`config.mk`:
```
export PLATFORM = asap7
export DESIGN_NAME = serial_full_subtractor
export DESIGN_NICKNAME = d
export VERILOG_FILES = /design/src/rtl/serial_full_subtractor_pkg.sv /design/src/rtl/serial_full_subtractor_cell.sv /design/src/rtl/serial_full_subtractor.sv
export SDC_FILE = /design/constraint.sdc
export NUM_CORES = 1
export LEC_CHECK = 0
export ABC_AREA = 1
export ABC_CLOCK_PERIOD_IN_PS = 160
export BUFFER_PORTS_ARGS = -buffer_cell BUFx4_ASAP7_75t_R
export CAP_MARGIN = 20
export CORE_AREA = 1 1 7.9 8.1
export CORNER = BC
export CTS_BUF_LIST = BUFx16f_ASAP7_75t_R
export CTS_CLUSTER_SIZE = 25
export DETAILED_ROUTE_END_ITERATION = 8
export DIE_AREA = 0 0 8.9 9.1
export GPL_TIMING_DRIVEN = 0
export PLACE_DENSITY_LB_ADDON = 0.08
export SKIP_CTS_REPAIR_TIMING = 1
export SKIP_LAST_GASP = 1
export SLEW_MARGIN = 20
export SYNTH_ARGS = -nofsm -noshare
export SYNTH_HDL_FRONTEND = slang
export SYNTH_SLANG_ARGS = --single-unit
```
`constraint.sdc`:
```
# times in ps, capacitances in fF
create_clock -name clk -period 160 [get_ports clk]
set_input_delay 24 -clock clk [delete_from_list [all_inputs] [get_ports clk]]
set_output_delay 24 -clock clk [all_outputs]
set_load 10 [all_outputs]
```
`src/rtl/serial_full_subtractor_pkg.sv`:
```
// serial_sub_pkg: shared state encoding for the bit-serial subtractor.
package serial_sub_pkg;
    localparam int STATE_W = 2;
    typedef enum logic [STATE_W-1:0] {IDLE, SHIFT, DONE} state_t;
endpackage

```
`src/rtl/serial_full_subtractor_cell.sv`:
```
// full_subtractor_cell: one-bit combinational full subtractor (d = a - b - bin).
module full_subtractor_cell (
    input  logic a,
    input  logic b,
    input  logic bin,
    output logic d,
    output logic bout
);
    assign d    = a ^ b ^ bin;
    assign bout = (~a & b) | (~(a ^ b) & bin);
endmodule

```
`src/rtl/serial_full_subtractor.sv`:
```
// serial_full_subtractor: LSB-first bit-serial a - b - bin over WIDTH cycles with start/done handshake.
// Optional signed overflow flag on port ovf when SERIAL_SUB_OVF_EN is defined.
module serial_full_subtractor
    import serial_sub_pkg::*;
#(
    parameter int WIDTH = 8
) (
    input  logic             clk,
    input  logic             rst_n,
    input  logic             start,
    input  logic [WIDTH-1:0] a,
    input  logic [WIDTH-1:0] b,
    input  logic             bin,
    output logic             busy,
    output logic             done,
    output logic [WIDTH-1:0] diff,
    output logic             bout
`ifdef SERIAL_SUB_OVF_EN
    ,
    output logic             ovf
`endif
);
    localparam int CW = $clog2(WIDTH) + 1;
    state_t           state;
    logic [CW-1:0]    cnt;
    logic [WIDTH-1:0] a_sr, b_sr;
    logic             br, d, bo, accept, last;
`ifdef SERIAL_SUB_OVF_EN
    logic             a_msb, b_msb;
`endif
    // Ready in IDLE and DONE, so a start seen in DONE chains straight into the next op.
    assign accept = start && (state != SHIFT);
    assign last   = cnt == CW'(WIDTH - 1);
    full_subtractor_cell u_cell (
        .a    (a_sr[0]),
        .b    (b_sr[0]),
        .bin  (br),
        .d    (d),
        .bout (bo)
    );
    always_ff @(posedge clk or negedge rst_n) begin
        if (!rst_n) begin
            state <= IDLE;
            busy  <= 1'b0;
            done  <= 1'b0;
            diff  <= '0;
            bout  <= 1'b0;
            br    <= 1'b0;
            cnt   <= '0;
            a_sr  <= '0;
            b_sr  <= '0;
`ifdef SERIAL_SUB_OVF_EN
            ovf   <= 1'b0;
            a_msb <= 1'b0;
            b_msb <= 1'b0;
`endif
        end else begin
            done <= 1'b0;
            if (accept) begin
                state <= SHIFT;
                busy  <= 1'b1;
                a_sr  <= a;
                b_sr  <= b;
                br    <= bin;
                cnt   <= '0;
                diff  <= '0;
                bout  <= 1'b0;
`ifdef SERIAL_SUB_OVF_EN
                ovf   <= 1'b0;
                a_msb <= a[WIDTH-1];
                b_msb <= b[WIDTH-1];
`endif
            end else if (state == SHIFT) begin
                a_sr <= a_sr >> 1;
                b_sr <= b_sr >> 1;
                diff <= {d, diff[WIDTH-1:1]};
                br   <= bo;
                cnt  <= cnt + 1'b1;
                if (last) begin
                    state <= DONE;
                    busy  <= 1'b0;
                    done  <= 1'b1;
                    bout  <= bo;
`ifdef SERIAL_SUB_OVF_EN
                    ovf   <= (a_msb ^ b_msb) & (d ^ a_msb);
`endif
                end
            end else if (state == DONE) begin
                state <= IDLE;
            end
        end
    end
endmodule

```
# Yosys cells after proc, flatten, opt, wreduce, memory -nomap -nowiden
# Index checks and enable logic that the tools add are counted.
[classes]
add_sub_neg = 1
eq_ne = 5
mux = 23
bitwise = 7
reduce_logical = 6
[op_table]
columns = ["cell", "count"]
rows = [
  ["two-way mux 8 bit", 6],
  ["two-way mux 1 bit", 11],
  ["two-way mux 2 bit", 4],
  ["two-way mux 4 bit", 2],
  ["adder 4 x 1 -> 4 bit (second input constant)", 1],
  ["equality test 4 x 3 -> 1 bit (second input constant)", 1],
  ["AND reduction 2 bit", 2],
  ["nonzero test 2 bit", 2],
  ["inequality test 3 bit (second input constant)", 1],
  ["nonzero test 3 bit", 1],
  ["bitwise AND 1 bit", 2],
  ["equality test 2 x 1 -> 1 bit (second input constant)", 1],
  ["equality test 2 bit (second input constant)", 1],
  ["inequality test 2 x 1 -> 1 bit (second input constant)", 1],
  ["NOT 1 bit", 2],
  ["bitwise XOR 1 bit", 2],
  ["logical AND 1 bit", 1],
  ["OR 1 bit", 1],
]
[totals]
reg_bits = 34
out_inout_bits = 11

# Longest topological paths before layout
# Gate-level depths: netlist of run 1.
[depth]
word_depth = 7
mapped_depth = 7
depth_no_buf = 5

# By module
# Synthesis of run 1 repeated with hierarchy kept, for this count alone.
[hier_totals]
hier_cells = 169
area_unflattened_um2 = 27.002
[modules_own_cells]
columns = ["module", "n_inst", "cells_per_inst", "area_each_um2", "seq_area_each_um2"]
rows = [
  ["serial_full_subtractor", 1, 166, 26.652, 12.889],
  ["full_subtractor_cell", 1, 3, 0.350, 0.000],
]

# Least setup slack after synthesis of run 1
# OpenSTA, ideal clock, no wires.
[synth_path]
path_kind = "flip-flop to flip-flop"
start = "register state[1]"
end = "register a_sr[6]"
setup_ps = 14.8
arrival_ps = 140.1
setup_slack_ps = 5.0
path_stages_with_launch = 8
period_less_slack_ps = 155.0
cell_sequence = "DFFASRHQNx1 INVx3 NOR2x2 BUFx12f NOR2x2 BUFx12f NAND2x1 NAND2x2"
[synth_between]
elab_chain_len = 3
elab_cells_between_ends = 5
cone_classes = "2 x eq/ne; 1 x mux; 2 x reduce/logical"
[synth_rtl]
columns = ["element", "line", "source"]
rows = [
  ["start: declaration", "serial_full_subtractor.sv:24", "state_t state;"],
  ["start signal: assignment", "serial_full_subtractor.sv:43", "state <= IDLE;"],
  ["start signal: assignment", "serial_full_subtractor.sv:60", "state <= SHIFT;"],
  ["start signal: assignment", "serial_full_subtractor.sv:80", "state <= DONE;"],
  ["inequality test 2 x 1 -> 1 bit", "serial_full_subtractor.sv:32", "assign accept = start && (state != SHIFT);"],
  ["logical AND 1 bit", "serial_full_subtractor.sv:32", ""],
  ["two-way mux 8 bit / nonzero test 2 bit (equally long branches)", "-", ""],
  ["end signal: assignment", "serial_full_subtractor.sv:74", "a_sr <= a_sr >> 1;"],
  ["end: declaration", "serial_full_subtractor.sv:26", "logic [WIDTH-1:0] a_sr, b_sr;"],
]
# Parallel ways exist; a longest one is shown, timed or not.
# A chain may end at the register's enable or synchronous reset.

# Final worst setup path of run 1
# Same ends and word-level chain as after synthesis.

==> results.sh, run 1 <==
export IMPL_yosys_warnings=1
export IMPL_timing_hold_ws_ps=4.497
export IMPL_fin_crit_sh_pct=97.11
export IMPL_r2r_end="a_sr[6]$_DFFE_PN0P_"
export IMPL_path_common_cell="NAND2x2"
export IMPL_critPathKind="flop to flop"
export IMPL_ys_types=23
export IMPL_ys_ff_latch=34
export IMPL_htreeDepth=2
export IMPL_synth_compound_area_share_pct=18.97
export IMPL_period_minus_slack_ps=155.4
export IMPL_row_count=26
export IMPL_drt_drc_violations_left=0
export IMPL_reg2reg_slack_ps=5
export IMPL_vias=1633
export IMPL_synthFlopType="DFFASRHQNx1"
export IMPL_routed_wl_m4_um=38
export IMPL_nNetsFinal=264
export IMPL_power_density_mw_per_mm2=61930
export IMPL_synthSimpleGateAreaFrac_pct=19.03
export IMPL_die_area_um2=80.99
export IMPL_synth_comb_area_leader="simple AND/OR/NAND/NOR gates"
export IMPL_insertion_delay_ps=31
export IMPL_clock_fmax_ghz=6.436
export IMPL_leakage_nw=16.87
export IMPL_rr_startpoint="state[1]$_DFFE_PN0P_"
export IMPL_placed_cells=280
export IMPL_setup_tns_ps=0
export IMPL_grt_overflow=0
export IMPL_syn_inst=165
export IMPL_slew_viol_final=0
export IMPL_drtAntennaViolNets=0
export IMPL_drive_gt1_share_pct=28.10
export IMPL_setup_worst_path_end_class="flop"
export IMPL_setup_viol=0
export IMPL_crit_buf_inv=2
export IMPL_clockRootBuffer="BUFx16f"
export IMPL_n_fill_cell=261
export IMPL_gp_congestion=0.5273
export IMPL_crit_fanout=10
export IMPL_slowest_delay_ps=47
export IMPL_cts_max_path_buffers=2
export IMPL_area_growth_pct=34.06
export IMPL_io_buffers=30
export IMPL_drt_iter0_drc=20
export IMPL_synth_adder_area_share_pct=0.8097
export IMPL_track_usage_pct=7.431
export IMPL_path_clk_slew_ps=7
export IMPL_cpLargestDelayFamily="flip-flops"
export IMPL_wl_m2_um=159
export IMPL_cp_required_ps=176
export IMPL_hpwl_um=333
export IMPL_synthTopCellsByCount="DFFASRHQNx1 (34), INVx1 (29), NAND2x1 (28)"
export IMPL_final_cells=294
export IMPL_hold_viol_final=0
export IMPL_io_pins=31
export IMPL_clkSinkCount=34
export IMPL_cp_start_kind="flop"
export IMPL_netlist_area_um2=25.21
export IMPL_totalWireLength_um=456
export IMPL_hold_path_class="input port to async pin"
export IMPL_avgSynthCellArea_um2=0.1528
export IMPL_vdd_drop_max_uv=13890
export IMPL_critPathArrivalTime_ps=172
export IMPL_grt_pass1_vias=1687
export IMPL_cp_slowest_cell="DFFASRHQNx1"
export IMPL_vias_per_cell=5.554
export IMPL_start_util_pct=52.36
export IMPL_critPathCapture="a_sr[6]$_DFFE_PN0P_"
export IMPL_yosysTopAreaCellShare_pct=51.13
export IMPL_drt_pass1_iterations=3
export IMPL_grt_max_degree=35
export IMPL_yosysSeqAreaShare_pct=51.13
export IMPL_routed_wl_m3_um=234
export IMPL_utilization_pct=70.20
export IMPL_synth_area_leaders="DFFASRHQNx1 (51%), NAND2x1 (9.7%), INVx1 (5.0%)"
export IMPL_cp_depth=6
export IMPL_synth_xor_area_share_pct=0.6362
export IMPL_wl_per_cell_um=1.551
export IMPL_cp_cell_sequence="BUFx3, NAND2x2, NAND2x2, BUFx6f, OA21x2, NAND2x2"
export IMPL_worstMarginPinSlew_ps=62.16
export IMPL_die_h_um=9.100
export IMPL_die_w_um=8.900
export IMPL_fin_worst_skew_ps=1.583
export IMPL_async_flop_share_pct=100.0
export IMPL_startpoint="state[1]$_DFFE_PN0P_"
export IMPL_drv_cap=0
export IMPL_top_layer_used="M5"
export IMPL_numCtsBuffers=5
export IMPL_diodes=0
export IMPL_cts_tree="done"
export IMPL_synth_area_leader_cell="DFFASRHQNx1"
export IMPL_rr_worst_depth=6
export IMPL_synth_most_common_cell="DFFASRHQNx1"
export IMPL_coreArea_um2=48.14
export IMPL_slew_headroom_pct=80.58
export IMPL_status="finished, final reports clean"
export IMPL_grt_first_pass_wirelength_um=735
[routing by layer]
metal  vias up  track usage (%)
M1         630                -
M6           0                0
M5           0            3.212
M4          25            2.878
M3          95            15.18
M7           -                0
M2         883            15.13
[cell type report]
class | count | area [um2] | area share (%)
buffer | 7 | 0.9914 | 2.934
multi-input combinational | 92 | 10.06 | 29.77
sequential | 34 | 12.89 | 38.14
clock inverter | 1 | 0.05832 | 0.1726
inverter | 31 | 1.400 | 4.142
tap | 52 | 1.516 | 4.487
timing repair buffer | 38 | 3.791 | 11.22
tie | 34 | 1.487 | 4.400
clock buffer | 5 | 1.604 | 4.745
[cell usage in the layout, fill, tap and decap left out, drive strengths merged, types with 2 or more instances in the layout]
master | Yosys | final
AO21 | 4 | 4
AO22 | 9 | 9
AOI21 | 8 | 8
BUF | 7 | 50
DFFASRHQN | 34 | 34
INV | 31 | 32
NAND2 | 31 | 31
NAND3 | 2 | 2
NOR2 | 14 | 14
OA21 | 7 | 7
OAI21 | 10 | 10
OAI22 | 3 | 3
TIEHI | 1 | 34
[sequential cells by signal, indices dropped and copies added (netlist names)]
name / count
a_sr: 8
cnt: 4
b_sr: 8
done: 1
br: 1
state: 2
diff: 8
bout: 1
busy: 1
[through the flow]
| step | area (um2) | total power (W) | setup WS, ps |
|---|---|---|---|
| 2_1_floorplan | 26.65 | 0.001431 | 5.036 |
| 3_3_place_gp | 31.23 | 0.001592 | -0.7118 |
| 3_5_place_dp | 31.23 | 0.001609 | -3.191 |
| 4_1_cts | 32.89 | 0.002030 | -4.772 |
| 5_1_grt | 33.80 | 0.002154 | -0.03750 |
| 6_report | 33.80 | 0.002093 | 4.626 |
[report_power, final]
part / switching [W] / internal [W] / total [W]
Sequential: 0.0000888 / 0.000489 / 0.000578
Clock: 0.000130 / 0.000286 / 0.000416
Combinational: 0.000649 / 0.000451 / 0.00110
Total: 0.000868 / 0.00123 / 0.00209
[cell families (layout without fill, tap and decap cells)]
family / count (synthesis) / count (layout)
AOI/OAI and AO/OA: 41 / 41
xor gates and xnor gates: 1 / 1
adders and majority gates: 1 / 1
buffers and inverters: 38 / 82
DFF: 34 / 34
other: 1 / 34
and+or+nand+nor: 49 / 49
[worst min path at each step]
stage	start	end	slack (ps)
detailed placement	rst_n	diff[2]$_DFFE_PN0P_	37
finish	rst_n	diff[1]$_DFFE_PN0P_	4
global placement	rst_n	diff[0]$_DFFE_PN0P_	37
global route	rst_n	diff[2]$_DFFE_PN0P_	6
floorplan	rst_n	a_sr[0]$_DFFE_PN0P_	7
CTS	rst_n	diff[1]$_DFFE_PN0P_	6
(Power assumes the default switching activity.)
==> inputs of run 2 (changes only) <==
- ABC_CLOCK_PERIOD_IN_PS: 160 -> 140
- CORE_AREA: 1 1 7.9 8.1 -> 1 1 8.2 8.4
- DIE_AREA: 0 0 8.9 9.1 -> 0 0 9.2 9.4
- clock period: 160 -> 140 ps (I/O delays scaled with it)
==> results.sh, run 2 (synthesis results as in run 1) <==
export IMPL_status="complete, but fails checks"
export IMPL_violations="negative setup slack"
export IMPL_timing_hold_ws_ps=0.5285
export IMPL_utilization_pct=67.82
export IMPL_routed_wl_m4_um=35
export IMPL_track_usage_pct=6.754
export IMPL_pwr_share_comb_pct=54.4
export IMPL_critPathKind="flop to flop"
export IMPL_power_total_w=0.002499
export IMPL_cp_start_kind="flop"
export IMPL_grt_overflow=0
export IMPL_crit_fanout=5
export IMPL_p_sw_share_pct=40.66
export IMPL_start_util_pct=48.51
export IMPL_r2r_end="b_sr[6]$_DFFE_PN0P_"
export IMPL_wl_m2_um=171
export IMPL_row_count=27
export IMPL_fin_worst_skew_ps=1.938
export IMPL_numCtsBuffers=5
export IMPL_drt_pass1_iterations=3
export IMPL_coreArea_um2=51.96
export IMPL_hold_path_class="input port to async pin"
export IMPL_reg_top3="a_sr (8), b_sr (8), diff (8)"
export IMPL_cp_required_ps=156
export IMPL_clockRootBuffer="BUFx16f"
export IMPL_nNetsFinal=274
export IMPL_drive_gt1_share_pct=33.20
export IMPL_clockPowerShare_pct=19.3
export IMPL_grt_pass1_vias=1565
export IMPL_setup_viol=32
export IMPL_drt_iter0_drc=26
export IMPL_slew_viol_final=0
export IMPL_grt_first_pass_wirelength_um=729
export IMPL_drtAntennaViolNets=0
export IMPL_diodes=0
export IMPL_cts_tree="done"
export IMPL_setup_worst_path_end_class="flop"
export IMPL_vias=1700
export IMPL_vdd_drop_max_uv=17670
export IMPL_hpwl_um=318.3
export IMPL_fin_crit_sh_pct=108.8
export IMPL_slew_headroom_pct=78.36
export IMPL_hold_viol_final=0
export IMPL_drt_drc_violations_left=0
export IMPL_die_area_um2=86.48
export IMPL_final_cell_mix="DFFASRHQNx1 (34), TIEHIx1 (34), BUFx4 (30), INVx1 (29), NAND2x1 (24)"
export IMPL_rr_startpoint="state[1]$_DFFE_PN0P_"
export IMPL_drv_cap=0
export IMPL_vias_per_cell=5.537
export IMPL_startpoint="state[1]$_DFFE_PN0P_"
export IMPL_power_switching_w=0.001016
export IMPL_die_h_um=9.400
export IMPL_power_density_mw_per_mm2=70920
export IMPL_internal_power_w=0.001483
export IMPL_die_w_um=9.200
export IMPL_gp_congestion=0.4993
export IMPL_place_ws_ps=-21.73
export IMPL_insertion_delay_ps=31
export IMPL_critPathArrivalTime_ps=169
export IMPL_path_clk_slew_ps=8
export IMPL_clock_fmax_ghz=6.564
export IMPL_power_frac_seq_pct=26.4
export IMPL_routed_wl_m3_um=239
export IMPL_htreeDepth=2
export IMPL_worstMarginPinSlew_ps=69.24
export IMPL_totalWireLength_um=460
export IMPL_cts_max_path_buffers=2
export IMPL_io_pins=31
export IMPL_clkSinkCount=34
export IMPL_reg2reg_slack_ps=-12
export IMPL_period_minus_slack_ps=152.3
export IMPL_rsz0062_at_grt="true"
export IMPL_io_buffers=30
export IMPL_rr_worst_depth=6
export IMPL_fin_ws_ps=-12.34
export IMPL_leakage_nw=18.66
export IMPL_area_growth_pct=39.79
export IMPL_grt_max_degree=35
export IMPL_wl_per_cell_um=1.498
-- run 2: how the worst max path moves through the flow --
| stage | endpoint | cells after the start |
|---|---|---|
| floorplan | a_sr[3]$_DFFE_PN0P_ | 7 |
| global placement | a_sr[0]$_DFFE_PN0P_ | 7 |
| detailed placement | a_sr[3]$_DFFE_PN0P_ | 7 |
| CTS | a_sr[4]$_DFFE_PN0P_ | 7 |
| global route | bout$_DFFE_PN0P_ | 5 |
| finish | b_sr[6]$_DFFE_PN0P_ | 6 |
-- run 2: layout make-up --
class	count	area [um2]
Fill cell	276	16.72
Tap cell	54	1.575
Tie cell	34	1.487
Inverter	31	1.400
Multi-Input combinational cell	92	10.26
Clock inverter	2	0.1166
Clock buffer	5	1.604
Sequential cell	34	12.89
Buffer	7	1.064
Timing Repair Buffer	48	4.841
-- run 2: power by group through the flow --
stage               sequential [W]  clock (W)  combinational, W
finish                    0.000659   0.000482           0.00136
floorplan                 0.000656          0          0.000997
global route              0.000665   0.000500           0.00141
global placement          0.000663          0           0.00117
detailed placement        0.000667          0           0.00119
CTS                       0.000662   0.000488           0.00119
-- run 2: stage by stage --
step	cells	cell area [um2]	TNS, ps
after global placement	282	31.52	-353.0
after detailed placement	282	31.52	-399.7
final	307	35.24	-278.8
after global routing	307	35.24	-402.9
after CTS	289	33.24	-457.7
after floorplan	198	26.89	-132.6
-- run 2: worst max-delay path, stage by stage, from the launching register on --
cell and delay [ps]:
DFFASRHQNx1 48, BUFx3 20, NAND2x2 13, NAND2x2 11
BUFx6f 17, OA21x2 19, NAND2x2 8
-- run 2: metal layers --
metal | global-route usage (%) | part of all wire [%]
M7 | 0 | 0
M3 | 13.63 | 52
M2 | 14.07 | 37
M5 | 2.240 | 3.0
M4 | 3.074 | 7.6
M6 | 0 | 0
==> inputs of run 3 (changes only) <==
- TNS_END_PERCENT: not set -> 1
==> results.sh, run 3 (synthesis results as in run 1) <==
export IMPL_grt_first_pass_wirelength_um=751
export IMPL_violations="negative setup slack"
export IMPL_place_ws_ps=-23.44
export IMPL_track_usage_pct=6.995
export IMPL_numCtsBuffers=5
export IMPL_r2r_end="b_sr[2]$_DFFE_PN0P_"
export IMPL_cpLargestDelayFamily="flip-flops"
export IMPL_leakage_nw=16.60
export IMPL_cts_tree="done"
export IMPL_p_sw_share_pct=41.38
export IMPL_setup_worst_path_end_class="flop"
export IMPL_status="complete, but fails checks"
export IMPL_critPathKind="flop to flop"
export IMPL_nNetsFinal=263
export IMPL_die_area_um2=86.48
export IMPL_critPathArrivalTime_ps=175
export IMPL_placed_cells=282
export IMPL_drt_pass1_iterations=2
export IMPL_cp_cell_sequence="INVx3, NOR2x2, BUFx12f, NOR2x2, BUFx3, NAND2x1, NAND2x1"
export IMPL_final_cell_mix="DFFASRHQNx1 (34), TIEHIx1 (34), BUFx4 (30), INVx1 (29), NAND2x1 (26)"
export IMPL_clock_fmax_ghz=6.304
export IMPL_diodes=0
export IMPL_drive_gt1_share_pct=28.22
export IMPL_coreArea_um2=51.96
export IMPL_routed_wl_m4_um=39
export IMPL_die_h_um=9.400
export IMPL_vias_per_cell=5.532
export IMPL_drtAntennaViolNets=0
export IMPL_power_density_mw_per_mm2=70570
export IMPL_hpwl_um=325.7
export IMPL_cp_depth=7
export IMPL_fin_crit_sh_pct=113.3
export IMPL_slowest_delay_ps=53
export IMPL_n_fill_cell=311
export IMPL_power_switching_w=0.0009861
export IMPL_power_frac_seq_pct=27.6
export IMPL_multi_input_area_um2=10.12
export IMPL_routed_wl_m3_um=227
export IMPL_period_minus_slack_ps=158.6
export IMPL_crit_fanout=5
export IMPL_drt_drc_violations_left=0
export IMPL_die_w_um=9.200
export IMPL_cp_required_ps=156
export IMPL_grt_max_degree=35
export IMPL_pwr_share_comb_pct=52.4
export IMPL_io_pins=31
export IMPL_htreeDepth=2
export IMPL_rr_worst_depth=7
export IMPL_row_count=27
export IMPL_setup_viol=30
export IMPL_reg_top3="a_sr (8), b_sr (8), diff (8)"
export IMPL_crit_buf_inv=3
export IMPL_cp_slowest_cell="DFFASRHQNx1"
export IMPL_final_cell_area_um2=33.77
export IMPL_wl_per_cell_um=1.532
export IMPL_gp_congestion=0.5103
export IMPL_worstMarginPinSlew_ps=62.11
export IMPL_io_buffers=30
export IMPL_vdd_drop_max_uv=13780
export IMPL_rr_startpoint="state[1]$_DFFE_PN0P_"
export IMPL_internal_power_w=0.001397
export IMPL_cp_start_kind="flop"
export IMPL_area_growth_pct=33.95
export IMPL_ff_latch_area_um2=12.89
export IMPL_hold_path_class="input port to async pin"
export IMPL_clockRootBuffer="BUFx16f"
export IMPL_start_util_pct=48.51
export IMPL_drv_cap=0
export IMPL_grt_overflow=0
export IMPL_placed_area_um2=31.41
export IMPL_drt_iter0_drc=29
export IMPL_slew_viol_final=0
export IMPL_timing_hold_ws_ps=2.784
export IMPL_fin_ws_ps=-18.63
export IMPL_path_clk_slew_ps=7
export IMPL_reg2reg_slack_ps=-19
export IMPL_rsz0062_at_grt="true"
export IMPL_cts_max_path_buffers=2
export IMPL_clkSinkCount=34
export IMPL_power_total_w=0.002383
export IMPL_insertion_delay_ps=31
export IMPL_grt_pass1_vias=1598
export IMPL_wl_m2_um=170
export IMPL_totalWireLength_um=452
export IMPL_vias=1632
export IMPL_clockPowerShare_pct=19.9
export IMPL_final_cells=295
export IMPL_top_layer_used="M5"
export IMPL_slew_headroom_pct=80.59
export IMPL_fin_worst_skew_ps=1.539
export IMPL_hold_viol_final=0
run 3: worst max-delay path by stage:
stage | end | start | slack, ps
2_1_floorplan | a_sr[3]$_DFFE_PN0P_ | state[1]$_DFFE_PN0P_ | -12
3_3_place_gp | a_sr[6]$_DFFE_PN0P_ | state[0]$_DFFE_PN0P_ | -21
3_5_place_dp | a_sr[6]$_DFFE_PN0P_ | state[0]$_DFFE_PN0P_ | -23
4_1_cts | a_sr[6]$_DFFE_PN0P_ | state[0]$_DFFE_PN0P_ | -26
5_1_grt | b_sr[6]$_DFFE_PN0P_ | state[1]$_DFFE_PN0P_ | -24
6_report | b_sr[2]$_DFFE_PN0P_ | state[1]$_DFFE_PN0P_ | -19
run 3: routing by layer:
| metal | GRT usage [%] | up-vias |
|---|---|---|
| M1 | - | 628 |
| M2 | 15.36 | 913 |
| M3 | 13.48 | 73 |
| M4 | 3.027 | 18 |
| M5 | 2.489 | 0 |
| M6 | 0 | 0 |
| M7 | 0 | - |
run 3: layout make-up:
cell class	count	share of cell area, %
inverter	31	4.145
multi-input combinational	92	29.97
clock buffer	5	4.750
buffer	7	2.850
tap	54	4.663
sequential	34	38.17
tie	34	4.404
timing repair buffer	37	10.88
clock inverter	1	0.1727
run 3: power by group through the flow:
stage | logic [W] | registers, W | clock network (W)
after global placement | 0.00116 | 0.000663 | 0
after floorplan | 0.000986 | 0.000656 | 0
after detailed placement | 0.00118 | 0.000666 | 0
after global routing | 0.00130 | 0.000666 | 0.000491
final | 0.00125 | 0.000658 | 0.000475
after CTS | 0.00118 | 0.000662 | 0.000479
run 3: metrics by stage:
step,utilization (%),setup TNS [ps]
floorplan,-,-158.2
finish,64.98,-424.7
CTS,63.64,-523.9
global placement,60.44,-415.8
detailed placement,60.44,-448.4
global route,64.98,-565.5
